$ cat src/rtl/fifo_pkg.sv
// Shared types and pointer helpers for the dual-clock FIFO.
// Used by both the read-side and write-side controllers.
package fifo_pkg;

    // Widest pointer the helpers handle; callers zero-extend in
    // and truncate out, so one function serves every AW.
    localparam int PTR_MAXW = 32;

    typedef logic [PTR_MAXW-1:0] ptr_max_t;

    // Output-register state for first-word-fall-through reads.
    typedef enum logic {
        FWFT_IDLE = 1'b0,
        FWFT_HOLD = 1'b1
    } fwft_state_t;

    // Memory depth for a given address width.
    function automatic int fifo_depth(input int aw);
        return 1 << aw;
    endfunction

    function automatic ptr_max_t bin2gray(input ptr_max_t b);
        return b ^ (b >> 1);
    endfunction

    // Zero upper bits of a zero-extended code leave the
    // prefix-XOR unchanged, so the full-width scan is exact.
    function automatic ptr_max_t gray2bin(input ptr_max_t g);
        ptr_max_t b;
        b[PTR_MAXW-1] = g[PTR_MAXW-1];
        for (int i = PTR_MAXW - 2; i >= 0; i--) begin
            b[i] = b[i+1] ^ g[i];
        end
        return b;
    endfunction

endpackage

$ cat src/rtl/fifo_sync.sv
// Multi-flop synchroniser for a Gray pointer crossing clocks.
// Ports: I_CLK, I_RST_N (async low), I_D in, O_Q = I_D delayed.
module fifo_sync #(
    parameter int W      = 5,
    parameter int STAGES = 2
) (
    input  logic         I_CLK,
    input  logic         I_RST_N,
    input  logic [W-1:0] I_D,
    output logic [W-1:0] O_Q
);

    logic [W-1:0] chain [STAGES];

    always_ff @(posedge I_CLK or negedge I_RST_N) begin
        if (!I_RST_N) begin
            for (int i = 0; i < STAGES; i++) begin
                chain[i] <= '0;
            end
        end else begin
            chain[0] <= I_D;
            for (int i = 1; i < STAGES; i++) begin
                chain[i] <= chain[i-1];
            end
        end
    end

    assign O_Q = chain[STAGES-1];

endmodule

$ cat src/rtl/fifo_rd_ctrl.sv
// Read-side controller of the dual-clock FIFO (read clock domain).
// Ports: I_RD_CLK/I_RD_RST_N; I_RD_EN read/pop-ack; I_RD_WR_PTR
// Gray write ptr (async); I_RD_MEM_DATA array data at O_RD_ADDR;
// I_RD_AE_THRESH, I_RD_CLR_UFLOW; outputs O_RD_ADDR, O_RD_PTR
// (Gray), O_RD_DATA/O_RD_VALID, O_RD_EMPTY, O_RD_AEMPTY,
// O_RD_LEVEL, O_RD_UFLOW (sticky).
module fifo_rd_ctrl
    import fifo_pkg::*;
#(
    parameter int DW          = 8,
    parameter int AW          = 4,
    parameter int SYNC_STAGES = 2,
    parameter int FWFT        = 0
) (
    input  logic          I_RD_CLK,
    input  logic          I_RD_RST_N,
    input  logic          I_RD_EN,
    input  logic [AW:0]   I_RD_WR_PTR,
    input  logic [DW-1:0] I_RD_MEM_DATA,
    input  logic [AW:0]   I_RD_AE_THRESH,
    input  logic          I_RD_CLR_UFLOW,
    output logic [AW-1:0] O_RD_ADDR,
    output logic [AW:0]   O_RD_PTR,
    output logic [DW-1:0] O_RD_DATA,
    output logic          O_RD_VALID,
    output logic          O_RD_EMPTY,
    output logic          O_RD_AEMPTY,
    output logic [AW:0]   O_RD_LEVEL,
    output logic          O_RD_UFLOW
);

    localparam int PW = AW + 1;

    logic [PW-1:0] wr_sync;
    logic [PW-1:0] wr_bin;
    logic [PW-1:0] rd_bin;
    logic [PW-1:0] rd_bin_next;
    logic [PW-1:0] rd_gray_q;
    logic [PW-1:0] level_next;
    logic [PW-1:0] level_q;
    logic [DW-1:0] data_q;
    fwft_state_t   state_q;
    logic          mem_empty_q;
    logic          mem_empty_next;
    logic          aempty_q;
    logic          uflow_q;
    logic          valid;
    logic          pop;
    logic          uflow_set;

    fifo_sync #(
        .W      (PW),
        .STAGES (SYNC_STAGES)
    ) u_wr_sync (
        .I_CLK   (I_RD_CLK),
        .I_RST_N (I_RD_RST_N),
        .I_D     (I_RD_WR_PTR),
        .O_Q     (wr_sync)
    );

    assign wr_bin = PW'(gray2bin(ptr_max_t'(wr_sync)));
    assign valid  = (state_q == FWFT_HOLD);

    // In FWFT the output register refills itself whenever it is
    // free or being drained; in standard mode only on request.
    always_comb begin
        pop       = 1'b0;
        uflow_set = 1'b0;
        if (FWFT != 0) begin
            pop       = ~mem_empty_q & (~valid | I_RD_EN);
            uflow_set = I_RD_EN & ~valid;
        end else begin
            pop       = I_RD_EN & ~mem_empty_q;
            uflow_set = I_RD_EN & mem_empty_q;
        end
    end

    assign rd_bin_next = rd_bin + PW'(pop);
    assign level_next  = wr_bin - rd_bin_next;
    assign mem_empty_next =
        (PW'(bin2gray(ptr_max_t'(rd_bin_next))) == wr_sync);

    always_ff @(posedge I_RD_CLK or negedge I_RD_RST_N) begin
        if (!I_RD_RST_N) begin
            rd_bin      <= '0;
            rd_gray_q   <= '0;
            data_q      <= '0;
            state_q     <= FWFT_IDLE;
            mem_empty_q <= 1'b1;
            aempty_q    <= 1'b1;
            level_q     <= '0;
            uflow_q     <= 1'b0;
        end else begin
            rd_bin      <= rd_bin_next;
            rd_gray_q   <= PW'(bin2gray(ptr_max_t'(rd_bin_next)));
            mem_empty_q <= mem_empty_next;
            level_q     <= level_next;
            aempty_q    <= (level_next <= I_RD_AE_THRESH);
            // A set wins over a simultaneous clear.
            uflow_q     <= uflow_set | (uflow_q & ~I_RD_CLR_UFLOW);
            if (pop) begin
                data_q <= I_RD_MEM_DATA;
            end
            if (FWFT != 0) begin
                unique case (state_q)
                    FWFT_IDLE: begin
                        if (pop) state_q <= FWFT_HOLD;
                    end
                    FWFT_HOLD: begin
                        if (I_RD_EN && !pop) state_q <= FWFT_IDLE;
                    end
                endcase
            end else begin
                // Standard mode: valid is a one-cycle pulse.
                state_q <= pop ? FWFT_HOLD : FWFT_IDLE;
            end
        end
    end

    assign O_RD_ADDR   = rd_bin[AW-1:0];
    assign O_RD_PTR    = rd_gray_q;
    assign O_RD_DATA   = data_q;
    assign O_RD_VALID  = valid;
    assign O_RD_EMPTY  = (FWFT != 0) ? ~valid : mem_empty_q;
    assign O_RD_AEMPTY = aempty_q;
    assign O_RD_LEVEL  = level_q;
    assign O_RD_UFLOW  = uflow_q;

endmodule
$ cat config.mk
export PLATFORM = ihp-sg13g2
export DESIGN_NAME = fifo_rd_ctrl
export DESIGN_NICKNAME = d
export VERILOG_FILES = /design/src/rtl/fifo_pkg.sv /design/src/rtl/fifo_sync.sv /design/src/rtl/fifo_rd_ctrl.sv
export SDC_FILE = /design/constraint.sdc
export NUM_CORES = 1
export LEC_CHECK = 0
export BUFFER_PORTS_ARGS = -buffer_cell sg13g2_buf_2
export CAP_MARGIN = 20
export CORE_MARGIN = 18
export CORE_UTILIZATION = 50
export DETAILED_ROUTE_END_ITERATION = 10
export MAX_ROUTING_LAYER = Metal4
export PLACE_DENSITY = 0.82
export SLEW_MARGIN = 30
export SYNTH_ARGS = -nofsm -noshare
export SYNTH_HDL_FRONTEND = slang
export SYNTH_SLANG_ARGS = --single-unit
$ cat constraint.sdc
create_clock -name I_RD_CLK -period 2 [get_ports I_RD_CLK]
set_clock_uncertainty 0.05 [all_clocks]
set_input_delay 0.1 -clock I_RD_CLK [delete_from_list [all_inputs] [get_ports I_RD_CLK]]
set_output_delay 0.1 -clock I_RD_CLK [all_outputs]
set_load 0.1 [all_outputs]
* Yosys cells after proc, flatten, opt, wreduce, memory -nomap -nowiden
Index checks and enable logic that the tools add are counted.
** Word-level totals
- RAM bits :: 0
- ROM bits :: 0
- Output and inout port bits :: 26
- Flip-flop bits (word level) :: 37
- Latch bits :: 0
- Memories :: 0
- Input port bits :: 22
** Cells by class
- Reductions and logical operators :: 0
- $lt $le $gt $ge :: 1
- Multiplexer cells :: 1
- Multiply operators :: 0
- Eq/ne operators :: 1
- Shift-type cells :: 0
- Divide/modulo/power cells :: 0
- Add/subtract/negate cells :: 2
- Bitwise operators :: 11
** Operators with widths (count)
- 5-bit by 1-bit adder with 5-bit output :: 1
- 5-bit equality test :: 1
- 5-bit <= comparator :: 1
- 5-bit subtractor :: 1
- 5-bit by 4-bit bitwise XOR with 5-bit output :: 1
- 1-bit bitwise XOR :: 4
- 1-bit bitwise AND :: 3
- 1-bit NOT :: 2
- 1-bit two-way mux :: 1
- 1-bit bitwise OR :: 1

* Logic depth before layout (Yosys ltp)
Gate-level depths: netlist (run 1).
- Depth in word-level cells :: 6
- Gate-level depth with buffers :: 10

* By module
Synthesis (run 1) repeated with hierarchy kept, for this count alone.
** Unflattened totals
- Cells, all modules :: 180
- Area, all modules :: 3323.9 µm²
** Modules (own cells, without submodules)
- fifo_rd_ctrl :: times used 1, cells an instance 165, area each 2797.7 µm²
- fifo_sync :: times used 1, cells an instance 15, area each 526.2 µm²

* Worst setup path after synthesis (run 1)
OpenSTA, ideal clock, no wires.
- Path kind :: reg-to-reg
- From :: reg rd_bin[0]
- To :: reg aempty_q (netlist: O_RD_AEMPTY)
- Setup slack :: 104 ps
- Path buffers :: 1
- Data arrival time :: 1719 ps
- Setup time :: 127 ps
- Clock period less this slack :: 1896 ps
- Cell stages (with the launch flop) :: 10
- Cells stage by stage :: dfrbpq_1 -> buf_4 -> and3_1 -> and2_1 -> xor2_1 -> xor2_1 -> xnor2_1 -> a221oi_1 -> or4_1 -> o21ai_1
** On the way
- Longest elaborated chain between the ends :: 3
** Ends and longest elaborated chain
- start: declaration :: RTL line fifo_rd_ctrl.sv:36 : logic [PW-1:0] rd_bin;
- start signal: assignment :: RTL line fifo_rd_ctrl.sv:94 : rd_bin <= rd_bin_next;
- 5-bit by 1-bit adder with 5-bit output :: RTL line fifo_rd_ctrl.sv:78 : assign rd_bin_next = rd_bin + PW'(pop);
- via rd_bin_next[3] :: RTL line fifo_rd_ctrl.sv:37 : logic [PW-1:0] rd_bin_next;
- 5-bit subtractor :: RTL line fifo_rd_ctrl.sv:79 : assign level_next = wr_bin - rd_bin_next;
- via level_next[3] :: RTL line fifo_rd_ctrl.sv:39 : logic [PW-1:0] level_next;
- 5-bit <= comparator :: RTL line fifo_rd_ctrl.sv:98 : aempty_q <= (level_next <= I_RD_AE_THRESH);
- end signal: assignment :: RTL line fifo_rd_ctrl.sv:98
- end: declaration :: RTL line fifo_rd_ctrl.sv:45 : logic aempty_q;
The timed path passes the listed nets, and every way through them passes these cells.
A chain may end at the register's enable or synchronous reset.

* Final worst setup path (run 1)
- From :: reg mem_empty_q (netlist: O_RD_EMPTY)
- To :: reg aempty_q (netlist: O_RD_AEMPTY)
** On the way
- Longest elaborated chain between the ends :: 5
** Ends and longest elaborated chain
- start: declaration :: RTL line fifo_rd_ctrl.sv:43 : logic mem_empty_q;
- start signal: assignment :: RTL line fifo_rd_ctrl.sv:96 : mem_empty_q <= mem_empty_next;
- 1-bit NOT :: RTL line fifo_rd_ctrl.sv:73 : pop = I_RD_EN & ~mem_empty_q;
- 1-bit bitwise AND :: RTL line fifo_rd_ctrl.sv:73
- 5-bit by 1-bit adder with 5-bit output :: RTL line fifo_rd_ctrl.sv:78
- via rd_bin_next[3] :: RTL line fifo_rd_ctrl.sv:37
- 5-bit subtractor :: RTL line fifo_rd_ctrl.sv:79
- via level_next[3] :: RTL line fifo_rd_ctrl.sv:39
- 5-bit <= comparator :: RTL line fifo_rd_ctrl.sv:98
The timed path passes the listed nets, and every way through them passes these cells.

==> results, run 1 <==
- After technology mapping, the gate count stands at 162.
- The die is 116 um wide.
- By area the synthesized netlist is led by dfrbpq_1, xnor2_1, mux2_1.
- The final route contains 1322 vias.
- The mapped netlist covers 3200 um^2.
- The total count of hold-check failures in the final report came to 0.
- Wire segments on Metal3 add up to 2.55 mm in the final route.
- The flow ran to the end, and the final reports show no timing, DRC or antenna violations.
- Along the worst path, the maximum fanout reaches 6.
- The top cell type's share of synthesized area is 55.1%.
- The number of max-fanout violations in the final report is 0.
- The first TritonRoute pass finished after 4 iterations.
- For this run, the number of Yosys warnings is 1.
- Dividing total power by cell area gives a power density of 818 nW/um^2.
- The antenna diode instance count is 0.
- For this design the static power due to leakage is 0.156 uW.
- Using the TritonRoute via totals, the vias-per-cell ratio works out to 5.44.
- In the final layout, the share of cells above drive strength 1 is 25.9%.
- STA classifies the critical path endpoint as a register.
- The worst path needs 1.81 ns of the cycle, external delays included.
- The kind of start point of the critical path is a register.
- The critical setup path kind is register to register.
- The estimated wirelength of the detail-placed design is 4.13 mm.
- The count of nets after finishing is 263.
- The largest net degree at the start of global routing is 9.
- The setup violation total in the final timing report is 0.
- The initial antenna violation count is 0.
- The internal portion of the total power is 1930 uW.
- For this block, the routed nets add up to 5.44 mm of wire.
- The cell type with the highest aggregate area in the netlist is dfrbpq_1.
- Setup repair after global routing left no endpoint under its margin.
- The power share of the combinational group is 49.4%.
- The synthesized area divided by synthesized cell count is 19.7 um^2.
- The Metal4 routed wirelength is 165 um.
- Counting along the longest clock path gives a buffer depth of 2.
- The number of nets produced by synthesis is 184.
- Of the total power, the share spent switching nets is 41.5%.
- The global placer's final weighted congestion is 0.672.
- Hold timing on the final database bottoms out at a slack of 0.0209 ns.
- The floorplan step defined a die boundary enclosing 13500 um^2.
- In this run, the number of DRC markers left after iteration 0 of detailed routing was 140.
- The vertical extent of the die is 116 um.
- The beginning of the critical path is O_RD_EMPTY.
- The prevailing post-synth register cell is dfrbpq_1.
- The Metal2 routed wirelength after detailed routing is 2.73 mm.
- The worst reg2reg path startpoint is O_RD_EMPTY.
- The average wire per standard cell is 22.4 um.
- Dividing the final minimum period by the clock period gives 90.7%.
- The post-layout utilization of the core is 66.9%.
- STA puts the critical path data required time at 2.04 ns.
- The TritonCTS buffer count is 9.
- The detail route stage leaves a number of antenna-violating nets equal to 0.
- The worst pin sits at a relative slew slack of 91.1%.
- For this run the aggregate overflow at the end of global routing stands at 0.
- For the worst setup path, the data arrival time is 1.85 ns.
- TritonCTS built the clock tree.
- The most common library cell in the layout ignoring fill and taps is buf_2.
- For this design, the sink count on the clock tree is 36.
- The capture point of the worst reg-to-reg path is O_RD_AEMPTY.
- The worst hold path belongs to the class primary input to register.
- The DRC violations left is 0.
- At the pin with the least slew margin, the transition time is 0.222 ns.
- The worst hold path depth is 2.
- The cell chosen for the clock root is buf_4.
- The all-layer global routing usage is 7.98%.
- In the layout the commonest cells are buf_2, dfrbpq_1, xnor2_1, buf_1, nand2_1.
- The flip-flop and latch count after synthesis is 36.
- The site row count is 20.
- The sum of internal, switching and leakage power is 3300 uW.
- The count of input and output buffers is 47.
- The worst hold path begins at I_RD_MEM_DATA[6].
- In this run the standard cell core region covers 6020 um^2.
- The number of global-route vias before repair is 1336.
- The worst register-to-register path has a depth of 10.
- The part of the total power dissipated in sequential elements is 40.7%.
- The H-tree was split into 3 levels.
- 48 I/O pins were placed.
- The sequential fraction of the synthesis area is 55.1%.
- The distinct cell type count of the synthesized netlist is 31.
- In this run, the clock network consumes 9.9% of the power.
- From synthesis to final layout, the design area changed by 26.0%.
- The flop-to-flop setup slack is 0.19 ns.
- The count of final max-slew check failures came to 0.
- Based on the critical path, the design can be clocked at up to 0.551 GHz.
- The maximum vdd ir drop is 9.59 mV.
- The initial utilization of the core area, before any placement, comes to 53.1%.
- The clock edge transition at the registers on the reported setup and hold paths is 0.04 ns.
- The total negative slack is 0 ns.
- The count of inserted tapcells is 0.
- Across the run, the number of max-cap violations was 0.
- The first global-routing pass estimated 8.35 mm of wire.
- The worst hold path terminates at O_RD_DATA[6].
- For the worst-skew pair, the clock arrives at the later sink with an insertion delay of 0.22 ns.
- For this design the total switching power over the nets is 1370 uW.
[power groups by stage]
| stage | sequential [uW] | combinational, uW | clock, uW |
|---|---|---|---|
| after floorplan | 1980 | 686 | 0 |
| after detailed placement | 1350 | 1620 | 0 |
| after CTS | 1340 | 1630 | 339 |
| after global routing | 1360 | 1730 | 368 |
| final | 1340 | 1630 | 328 |
| after global placement | 1350 | 1600 | 0 |
[metal layers]
| metal | vias to the layer above | part of all wire (%) | global-route usage, % |
|---|---|---|---|
| Metal5 | - | 0 | - |
| Metal2 | 558 | 50 | 13.8 |
| Metal1 | 736 | - | - |
| Metal3 | 28 | 47 | 9.60 |
| Metal4 | 0 | 3.0 | 0 |
[cell type report]
class                           count  area, um^2
Inverter                            9        52.6
Clock inverter                      4        21.8
Multi-Input combinational cell    111        1330
Clock buffer                        9         131
Sequential cell                    36        1760
Fill cell                         273        1990
Timing Repair Buffer               74         731
[cells in the mapped netlist (2+ instances only)]
cell type and number:
dfrbpq_1 36, xnor2_1 19, nand2_1 13, mux2_1 10, xor2_1 10, nor2_1 9, inv_1 7, nand2b_1 7
a221oi_1 5, buf_1 5, o21ai_1 5, a21oi_1 4, a21o_1 3, a22oi_1 3, and2_1 3, nor3_1 3
or4_1 3, inv_2 2, nand2_2 2, or2_1 2
[worst max-delay path, cell delays in order (launching register included)]
cell      delay, ns
dfrbpq_1       0.24
nand2_2        0.13
inv_2          0.09
and3_1         0.15
and2_1         0.15
xor2_1         0.15
xor2_1         0.13
xnor2_1        0.15
a221oi_1       0.12
or4_1          0.22
o21ai_1        0.10
[per-stage QoR]
stage / instance area, um^2 / setup slack (ns) / instances
finish: 4030 / 0.186 / 243
global route: 4030 / 0.0423 / 243
CTS: 3920 / 0.192 / 236
detailed placement: 3680 / 0.202 / 218
global placement: 3680 / 0.310 / 218
floorplan: 3200 / 0.104 / 162
[registers in the layout (all words and copies together), names as in the netlist, 4 cells and up]
signal           count
O_RD_DATA            8
O_RD_LEVEL           5
rd_bin               5
u_wr_sync.O_Q        5
u_wr_sync.chain      5
O_RD_PTR             4
[cell families (layout without fill, tap and decap cells)]
group	after synthesis	count (layout)	synth area share (%)
xor+xnor	29	29	13.2
mux	11	11	6.86
simple gates	50	50	14.1
buf+inv	15	96	3.23
flops	36	36	55.1
compound gates	21	21	7.48
[how the worst max path moves through the flow]
stage / depth (start not counted) / slack, ns / to
after floorplan: 9 / 0.10 / O_RD_AEMPTY
after global placement: 10 / 0.31 / O_RD_AEMPTY
after detailed placement: 10 / 0.20 / O_RD_AEMPTY
after CTS: 10 / 0.19 / O_RD_AEMPTY
after global routing: 10 / 0.04 / O_RD_AEMPTY
final: 10 / 0.19 / O_RD_AEMPTY
[timing repair]
item / CTS / global route
setup buffers: 0 / 0
hold buffers: 5 / 7
hold endpoints to repair: 5 / 7
gates resized for setup: 0 / 0
Note: power is estimated with default switching activity, not from simulation.
==> run 2: changes to the inputs <==
Settings changed: PLACE_DENSITY 0.82 to 0.81, SYNTH_HIERARCHICAL set to 1.
==> results, run 2 <==
- The number of nets produced by synthesis is 202 (+9.8%).
- The largest net degree at the start of global routing came to 9 (unchanged).
- The clock latency at the later pin of the worst-skew pair was 0.22 ns (about the same).
- The worst reg2reg path startpoint is u_wr_sync/O_Q[3].
- The first-pass GRT wire length was 8.55 mm (+2.3%).
- The routed via count divided by cell count was 5.47 (+0.55%).
- The top-level port count was 48 (unchanged).
- The final worst slack is 0.173 ns (-0.0128 ns).
- The cell type with the highest aggregate area in the netlist is dfrbpq_1.
- The Metal3 track demand over resource in global routing is 8.98% (-0.62 points).
- Tracing the worst setup path back leads to its startpoint at u_wr_sync/O_Q[3].
- The wire length reported by the detailed router was 5.26 mm (-3.3%).
- In this run the critical register-to-register path is captured at O_RD_AEMPTY.
- The slew at the pin closest to its max-slew limit is 0.259 ns (+0.0367 ns).
- The sequential fraction of the synthesis area is 53.1% (-2.1 points).
- The site row count is 21 (+5.0%).
- The total negative slack is 0 ns (unchanged).
- The average wire per standard cell is 21.0 um (-6.3%).
- The starting density of the core is 51.6% (-1.5 points).
- The count of nets left with antenna violations after detail routing is 0 (unchanged).
- The global placer's final weighted congestion is 0.646 (-3.9%).
- The horizontal die dimension is 118 um (+1.3%).
- The share of the clock period used by the worst path after layout is 91.3% (+0.64 points).
- The critical setup path kind is register to register.
- The clock tree from TritonCTS is done.
- Among all cell types in the netlist, the one instantiated most often is dfrbpq_1.
- The initial antenna violation count is 0 (unchanged).
- The clock edge transition at the registers on the reported setup and hold paths was 0.04 ns (about the same).
- The worst hold margin is 0.0182 ns (-0.00273 ns).
- The ratio of cells with drive above 1 in the final layout is 23.1% (-2.8 points).
- In this run the most used layer during global routing was Metal2.
- The biggest fanout along the worst timing path was 8 (+2).
- The floorplan core area is 6440 um^2 (+6.9%).
- The flop-to-flop setup slack was 0.17 ns (about the same).
- The static power due to leakage came to 0.177 uW (+13%).
- The setup violation total in the final timing report was 0 (unchanged).
- The cell chosen for the clock root is buf_4.
- The library cell used most frequently in the layout, excluding fill and tap cells, is buf_2.
- The tightest min-delay check is of the primary input to register type.
- The prevailing post-synth register cell is dfrbpq_1.
- The worst setup path endpoint is O_RD_AEMPTY.
- The estimated wirelength of the detail-placed design is 4.16 mm (+0.51%).
- The count of cells resized by post-cts repair was 0 (unchanged).
- The kind of start point of the critical path is a register.
- The number of DRC violations after detailed-routing iteration 0 is 107 (-24%).
- The critical path data arrival time is 1.88 ns (+0.03 ns).
- The areal power density over the cells came to 825 nW/um^2 (+0.93%).
- The Metal2 routed wirelength after detailed routing is 2.85 mm (+4.5%).
- The total count of hold-check failures in the final report came to 0 (unchanged).
- The number of global-route vias before repair is 1400 (+4.8%).
- Compared with the post-synthesis result, the final layout area differs by 21.6%.
- The number of max-fanout violations in the final report came to 0 (unchanged).
- The count of inserted tapcells is 0 (unchanged).
- The die area is 13800 um^2 (+2.7%).
- The DRC violations left was 0 (unchanged).
- The number of filler instances in the final layout came to 329 (+21%).
- The synthesized area divided by synthesized cell count is 18.5 um^2 (-6.5%).
- The maximum root-to-sink buffer count is 2 (unchanged).
- The total Metal3 wirelength after detailed routing is 2.38 mm (-6.8%).
- The count of final max-slew check failures is 0 (unchanged).
- The sum of internal, switching and leakage power was 3340 uW (+1.2%).
- The count of input and output buffers is 47 (unchanged).
- Setup repair after global routing left no endpoint under its margin.
- The peak clock frequency supported by timing was 0.547 GHz (-0.70%).
- The deepest level of the CTS H-tree is 3 (unchanged).
- The antenna diode instance count is 0 (unchanged).
- The post-layout utilization of the core was 62.8% (-4.1 points).
- By area the synthesized netlist is led by dfrbpq_1, xnor2_1, mux2_1.
- The TritonCTS buffer count was 9 (unchanged).
- The run finished with clean final reports.
- The flip-flop and latch count after synthesis is 36 (unchanged).
- The launch instance of the worst min-delay path is I_RD_MEM_DATA[0].
- The all-layer global routing usage is 7.92% (-0.060 points).
- The data required time of the critical path is 2.06 ns (+0.02 ns).
- The netlist area before placement is 3320 um^2 (+3.9%).
- In the layout the commonest cells are buf_2, dfrbpq_1, xnor2_1, buf_1.
- STA classifies the critical path endpoint as a register.
- The Metal4 track demand over resource in global routing came to 0% (unchanged).
- The gate count of the mapped netlist was 180 (+11%).
- The number of detailed-route iterations in the first pass was 4 (unchanged).
- The Metal4 routed wirelength was 39 um (-76%).
- The cell depth of the worst flop-to-flop path is 9 (-1).
- The number of vias after detailed routing is 1373 (+3.9%).
- The time the final worst path needs with I/O delays and setup is 1.83 ns (+0.0128 ns).
- The vertical extent of the die is 118 um (+1.3%).
- The commonest cells after synthesis are dfrbpq_1, xnor2_1, o21ai_1.
- The count of nets after finishing is 271 (+3.0%).
- The global-route Metal2 utilization came to 14.4% (+0.63 points).
- The top cell type's share of synthesized area is 53.1% (-2.1 points).
- The distinct cell type count of the synthesized netlist is 28 (-9.7%).
- The maximum vdd ir drop is 4.24 mV (-56%).
- The clock sink total was 36 (unchanged).
- The flip-flop count of the largest register, all copies and words added is 8 (unchanged).
- The worst slack after detailed placement came to 0.188 ns (-0.0140 ns).
- The remaining global-route overflow was 0 (unchanged).
- The max capacitance violation total is 0 (unchanged).
- The total of warnings raised by yosys is 4 (+3).
- The worst slew slack as a fraction of its limit was 89.7% (-1.5 points).
run 2: kinds of logic (layout without fill, tap and decap cells):
group	count (synthesis)	count (layout)	share of synthesized area (%)
AO/OA/AOI/OAI	29	29	8.68
XOR/XNOR	32	32	14.0
buffers and inverters	24	95	5.95
AND/OR/NAND/NOR	50	50	13.4
multiplexers	9	9	4.91
flip-flops	36	36	53.1
run 2: layer usage:
layer,part of all wire (%),vias up
Metal5,0,-
Metal4,0.74,0
Metal3,45,16
Metal2,54,591
Metal1,-,766
run 2: how the worst min path moves through the flow:
stage | endpoint | cells past startpoint
2_1_floorplan | u_wr_sync/chain[5] | 0
3_5_place_dp | u_wr_sync/O_Q[4] | 0
4_1_cts | O_RD_PTR[2] | 1
5_1_grt | O_RD_DATA[0] | 2
6_report | O_RD_DATA[0] | 2
3_3_place_gp | u_wr_sync/O_Q[1] | 0
run 2: worst max-delay path: stages, from the launching register on:
cell and delay [ns]:
dfrbpq_1 0.27, xnor2_1 0.25, xor2_1 0.30, xnor2_1 0.17
o21ai_1 0.08, a221oi_1 0.16, o21ai_1 0.10, o21ai_1 0.12
nand3_1 0.11, and4_1 0.10
run 2: cell type report:
| cell class | count | area, um^2 | area share (%) |
|---|---|---|---|
| flip-flops and latches | 36 | 1760 | 43.6 |
| multi-input cells | 120 | 1360 | 33.7 |
| repair buffers | 72 | 708 | 17.5 |
| clock buffers | 9 | 131 | 3.23 |
| inverters | 10 | 56.2 | 1.39 |
| clock inverters | 4 | 21.8 | 0.539 |
run 2: what timing repair did:
item,4_1_cts,5_1_grt
hold endpoints to repair,5,7
setup buffers,0,0
hold buffers,5,6
endpoints found under the setup margin,0,0
run 2: where the power goes:
group / switching [uW] / internal, uW
clock network: 156 / 170
logic: 1170 / 472
registers: 91.0 / 1280
total: 1420 / 1920
run 2: through the flow:
step | std cells | cell area (um^2)
3_3_place_gp | 227 | 3710
4_1_cts | 245 | 3940
3_5_place_dp | 227 | 3710
6_report | 251 | 4040
5_1_grt | 251 | 4040
2_1_floorplan | 180 | 3320
==> run 3: changes to the inputs <==
--- a/config.mk
+++ b/config.mk
@@ -6,4 +6,5 @@
 export NUM_CORES = 1
 export LEC_CHECK = 0
+export ABC_AREA = 1
 export BUFFER_PORTS_ARGS = -buffer_cell sg13g2_buf_2
 export CAP_MARGIN = 20
@@ -12,5 +13,5 @@
 export DETAILED_ROUTE_END_ITERATION = 10
 export MAX_ROUTING_LAYER = Metal4
-export PLACE_DENSITY = 0.81
+export PLACE_DENSITY = 0.83
 export SLEW_MARGIN = 30
 export SYNTH_ARGS = -nofsm -noshare
--- a/constraint.sdc
+++ b/constraint.sdc
@@ -3,3 +3,3 @@
 set_input_delay 0.1 -clock I_RD_CLK [delete_from_list [all_inputs] [get_ports I_RD_CLK]]
 set_output_delay 0.1 -clock I_RD_CLK [all_outputs]
-set_load 0.1 [all_outputs]
+set_load 0.01 [all_outputs]
==> results, run 3 <==
- The starting density of the core is 51.0% (-0.65 points).
- The site row count was 20 (-4.8%).
- The first-pass GRT wire length was 7.64 mm (-11%).
- The launch instance of the worst min-delay path is I_RD_MEM_DATA[7].
- The all-layer global routing usage was 8.15% (+0.23 points).
- The post-route cell area is 3680 um^2 (-8.9%).
- The worst reg2reg path startpoint is u_wr_sync/O_Q[4].
- The flow ran to the end, and the final reports show no timing, DRC or antenna violations.
- The setup violation total in the final timing report was 0 (unchanged).
- The DRC violations left is 0 (unchanged).
- The total internal power is 1830 uW (-4.7%).
- For hold timing, the worst endpoint is O_RD_DATA[7].
- The static power due to leakage was 0.155 uW (-12%).
- The top-level port count is 48 (unchanged).
- The peak clock frequency supported by timing came to 0.614 GHz (+12%).
- The worst hold margin is 0.0329 ns (+0.0148 ns).
- The average wire per standard cell is 21.5 um (+2.4%).
- Among all flip-flop cells after synthesis, the most frequent one is dfrbpq_1.
- The fraction of power consumed by the clock network came to 13.3% (+3.5 points).
- The slew at the pin closest to its max-slew limit came to 0.213 ns (-0.0462 ns).
- The worst slew slack as a fraction of its limit came to 91.5% (+1.8 points).
- The count of final max-slew check failures was 0 (unchanged).
- After synthesis, the cell types taking the most area are dfrbpq_1, xnor2_1, nand2_1.
- The global placer's final weighted congestion is 0.604 (-6.5%).
- The part of the total power dissipated in sequential elements was 53.6% (+13 points).
- The sequential fraction of the synthesis area is 60.0% (+6.9 points).
- The antenna diode instance count was 0 (unchanged).
- The number of max-fanout violations in the final report is 0 (unchanged).
- The cell chosen for the clock root is buf_4.
- The count of input and output buffers is 47 (unchanged).
- The tightest min-delay check is of the primary input to register type.
- The deepest level of the CTS H-tree is 3 (unchanged).
- Leaving out fill and tap cells, the most frequent cells in the layout are buf_2, dfrbpq_1, inv_1, nand2_1, nand3_1.
- The peak per-stage delay on the critical path came to 0.36 ns (+0.06 ns).
- The critical setup path kind is primary input to register.
- The maximum vdd ir drop is 4.41 mV (+3.9%).
- The total placed cells including tap cells is 204 (-10%).
- The time the final worst path needs with I/O delays and setup was 1.63 ns (-0.199 ns).
- The cell at the slowest stage of the critical path is dlygate4sd3_1.
- The total of warnings raised by yosys is 4 (unchanged).
- The synthesized area divided by synthesized cell count is 18.7 um^2 (+1.4%).
- The worst register-to-register path ends at O_RD_AEMPTY.
- The vertical extent of the die is 113 um (-4.1%).
- The gate count of the mapped netlist was 157 (-13%).
- The total count of hold-check failures in the final report is 0 (unchanged).
- The max capacitance violation total came to 0 (unchanged).
- The largest net degree at the start of global routing came to 9 (unchanged).
- The signal on the critical path passes through dlygate4sd3_1 -> buf_2 -> nand2_2 -> inv_4 -> nand2_2 -> nor2_2 -> inv_1 -> nor2_2 -> or2_1 -> nand2_1 -> xnor2_1 -> nand3_1 -> nand3_1 -> nand3_1 -> nand2_1 -> nand2_1.
- The power share of the combinational group was 33.1% (-16 points).
- The floorplan core area is 5770 um^2 (-10%).
- The number of DRC violations after detailed-routing iteration 0 is 77 (-28%).
- The count of inserted tapcells came to 0 (unchanged).
- The element type at the critical path end is a register.
- The flip-flop and latch count after synthesis was 36 (unchanged).
- The horizontal die dimension came to 113 um (-4.1%).
- The layout overhead on the synthesized area is 25.2%.
- The initial antenna violation count is 0 (unchanged).
- The cell depth of the worst flop-to-flop path was 15 (+6).
- The number of cells on the critical path is 16 (+7).
- The count of nets left with antenna violations after detail routing was 0 (unchanged).
- The netlist area before placement is 2940 um^2 (-12%).
- The TritonCTS buffer count is 9 (unchanged).
- The share of total power consumed by net switching is 27.3% (-15 points).
- The maximum root-to-sink buffer count is 2 (unchanged).
- The share of the clock period used by the worst path after layout is 81.4% (-10 points).
- The top cell type's share of synthesized area is 60.0% (+6.9 points).
- The critical path buffer and inverter count was 4 (+4).
- The routed via count divided by cell count is 5.00 (-8.6%).
- The biggest fanout along the worst timing path was 3 (-5).
- The estimated wirelength of the detail-placed design is 3.74 mm (-9.9%).
- The number of detailed-route iterations in the first pass is 4 (unchanged).
- The total negative slack is 0 ns (unchanged).
- The flip-flop count of the largest register, all copies and words added is 8 (unchanged).
- The worst slack after detailed placement came to 0.421 ns (+0.233 ns).
- The flop-to-flop setup slack is 0.41 ns (+0.24 ns).
- The die area is 12700 um^2 (-8.1%).
- The count of nets after finishing is 248 (-8.5%).
- The number of global-route vias before repair is 1198 (-14%).
- The area of placed instances is 3350 um^2 (-9.7%).
- The critical path data arrival time is 1.69 ns (-0.19 ns).
- The clock sink total came to 36 (unchanged).
- The clock latency at the later pin of the worst-skew pair came to 0.22 ns (about the same).
- The data required time of the critical path is 2.06 ns (about the same).
- The cell type with the highest aggregate area in the netlist is dfrbpq_1.
- Among cell families on the critical path, the largest total delay comes from simple AND/OR/NAND/NOR gates.
- The remaining global-route overflow is 0 (unchanged).
- The beginning of the critical path is I_RD_EN.
- The clock edge transition at the registers on the reported setup and hold paths is 0.04 ns (about the same).
- The wire length reported by the detailed router is 4.90 mm (-7.0%).
- The dominant cell by count in the synthesized netlist is dfrbpq_1.
- The switching component of the power is 686 uW (-52%).
- The final worst slack is 0.373 ns (+0.199 ns).
- The worst hold path depth is 2 (unchanged).
- The clock tree from TritonCTS is done.
- The number of vias after detailed routing is 1140 (-17%).
- The number of nets produced by synthesis came to 179 (-11%).
- The distinct cell type count of the synthesized netlist is 19 (-32%).
- The commonest cells after synthesis are dfrbpq_1, nand2_1, inv_1.
- The ratio of cells with drive above 1 in the final layout came to 32.9% (+9.8 points).
- The number of cells in the finished layout apart from fillers is 228 (-9.2%).
- Setup repair after global routing left no endpoint under its margin.
- The areal power density over the cells is 683 nW/um^2 (-17%).
- The most common library cell in the layout ignoring fill and taps is buf_2.
- The kind of start point of the critical path is a primary input.
- The count of cells resized by post-cts repair is 0 (unchanged).
[run 3: worst max path at each step]
| stage | endpoint | slack, ns |
|---|---|---|
| 2_1_floorplan | O_RD_AEMPTY | 0.53 |
| 3_3_place_gp | O_RD_AEMPTY | 0.45 |
| 3_5_place_dp | O_RD_AEMPTY | 0.42 |
| 4_1_cts | O_RD_AEMPTY | 0.39 |
| 5_1_grt | O_RD_AEMPTY | 0.20 |
| 6_report | O_RD_AEMPTY | 0.37 |
[run 3: kinds of logic (layout without fill, tap and decap cells)]
logic type	after synthesis	in the layout	share of synthesized area, %
simple gates	67	67	20.0
flops	36	36	60.0
buf+inv	29	100	6.85
xor+xnor	15	15	7.40
mux	8	8	4.94
compound gates	2	2	0.802
[run 3: metrics by stage]
stage / total power, uW / utilization [%]
after floorplan: 1900 / -
after global placement: 2170 / 58.1
after detailed placement: 2190 / 58.1
after CTS: 2550 / 62.7
after global routing: 2680 / 63.8
final: 2520 / 63.8
[run 3: timing repair]
item,in CTS,in global routing
hold buffers,7,4
setup buffers,0,0
endpoints found under the hold margin,7,4
[run 3: metal layers]
layer | wire length (um) | up-vias | global-route usage, %
Metal5 | 0 | - | -
Metal4 | 76 | 0 | 0
Metal3 | 2200 | 15 | 9.61
Metal2 | 2620 | 473 | 14.3
Metal1 | - | 652 | -
[run 3: final cells by class]
class | count | area (um^2)
fillers | 292 | 2090
flip-flops and latches | 36 | 1760
multi-input cells | 92 | 976
repair buffers | 64 | 650
inverters | 23 | 142
clock buffers | 9 | 131
clock inverters | 4 | 21.8
[run 3: power groups by stage]
stage	Combinational, uW	Sequential (uW)	Clock [uW]
floorplan	514	1390	0
global placement	820	1350	0
detailed placement	830	1360	0
CTS	847	1350	350
global route	941	1360	378
finish	833	1350	335
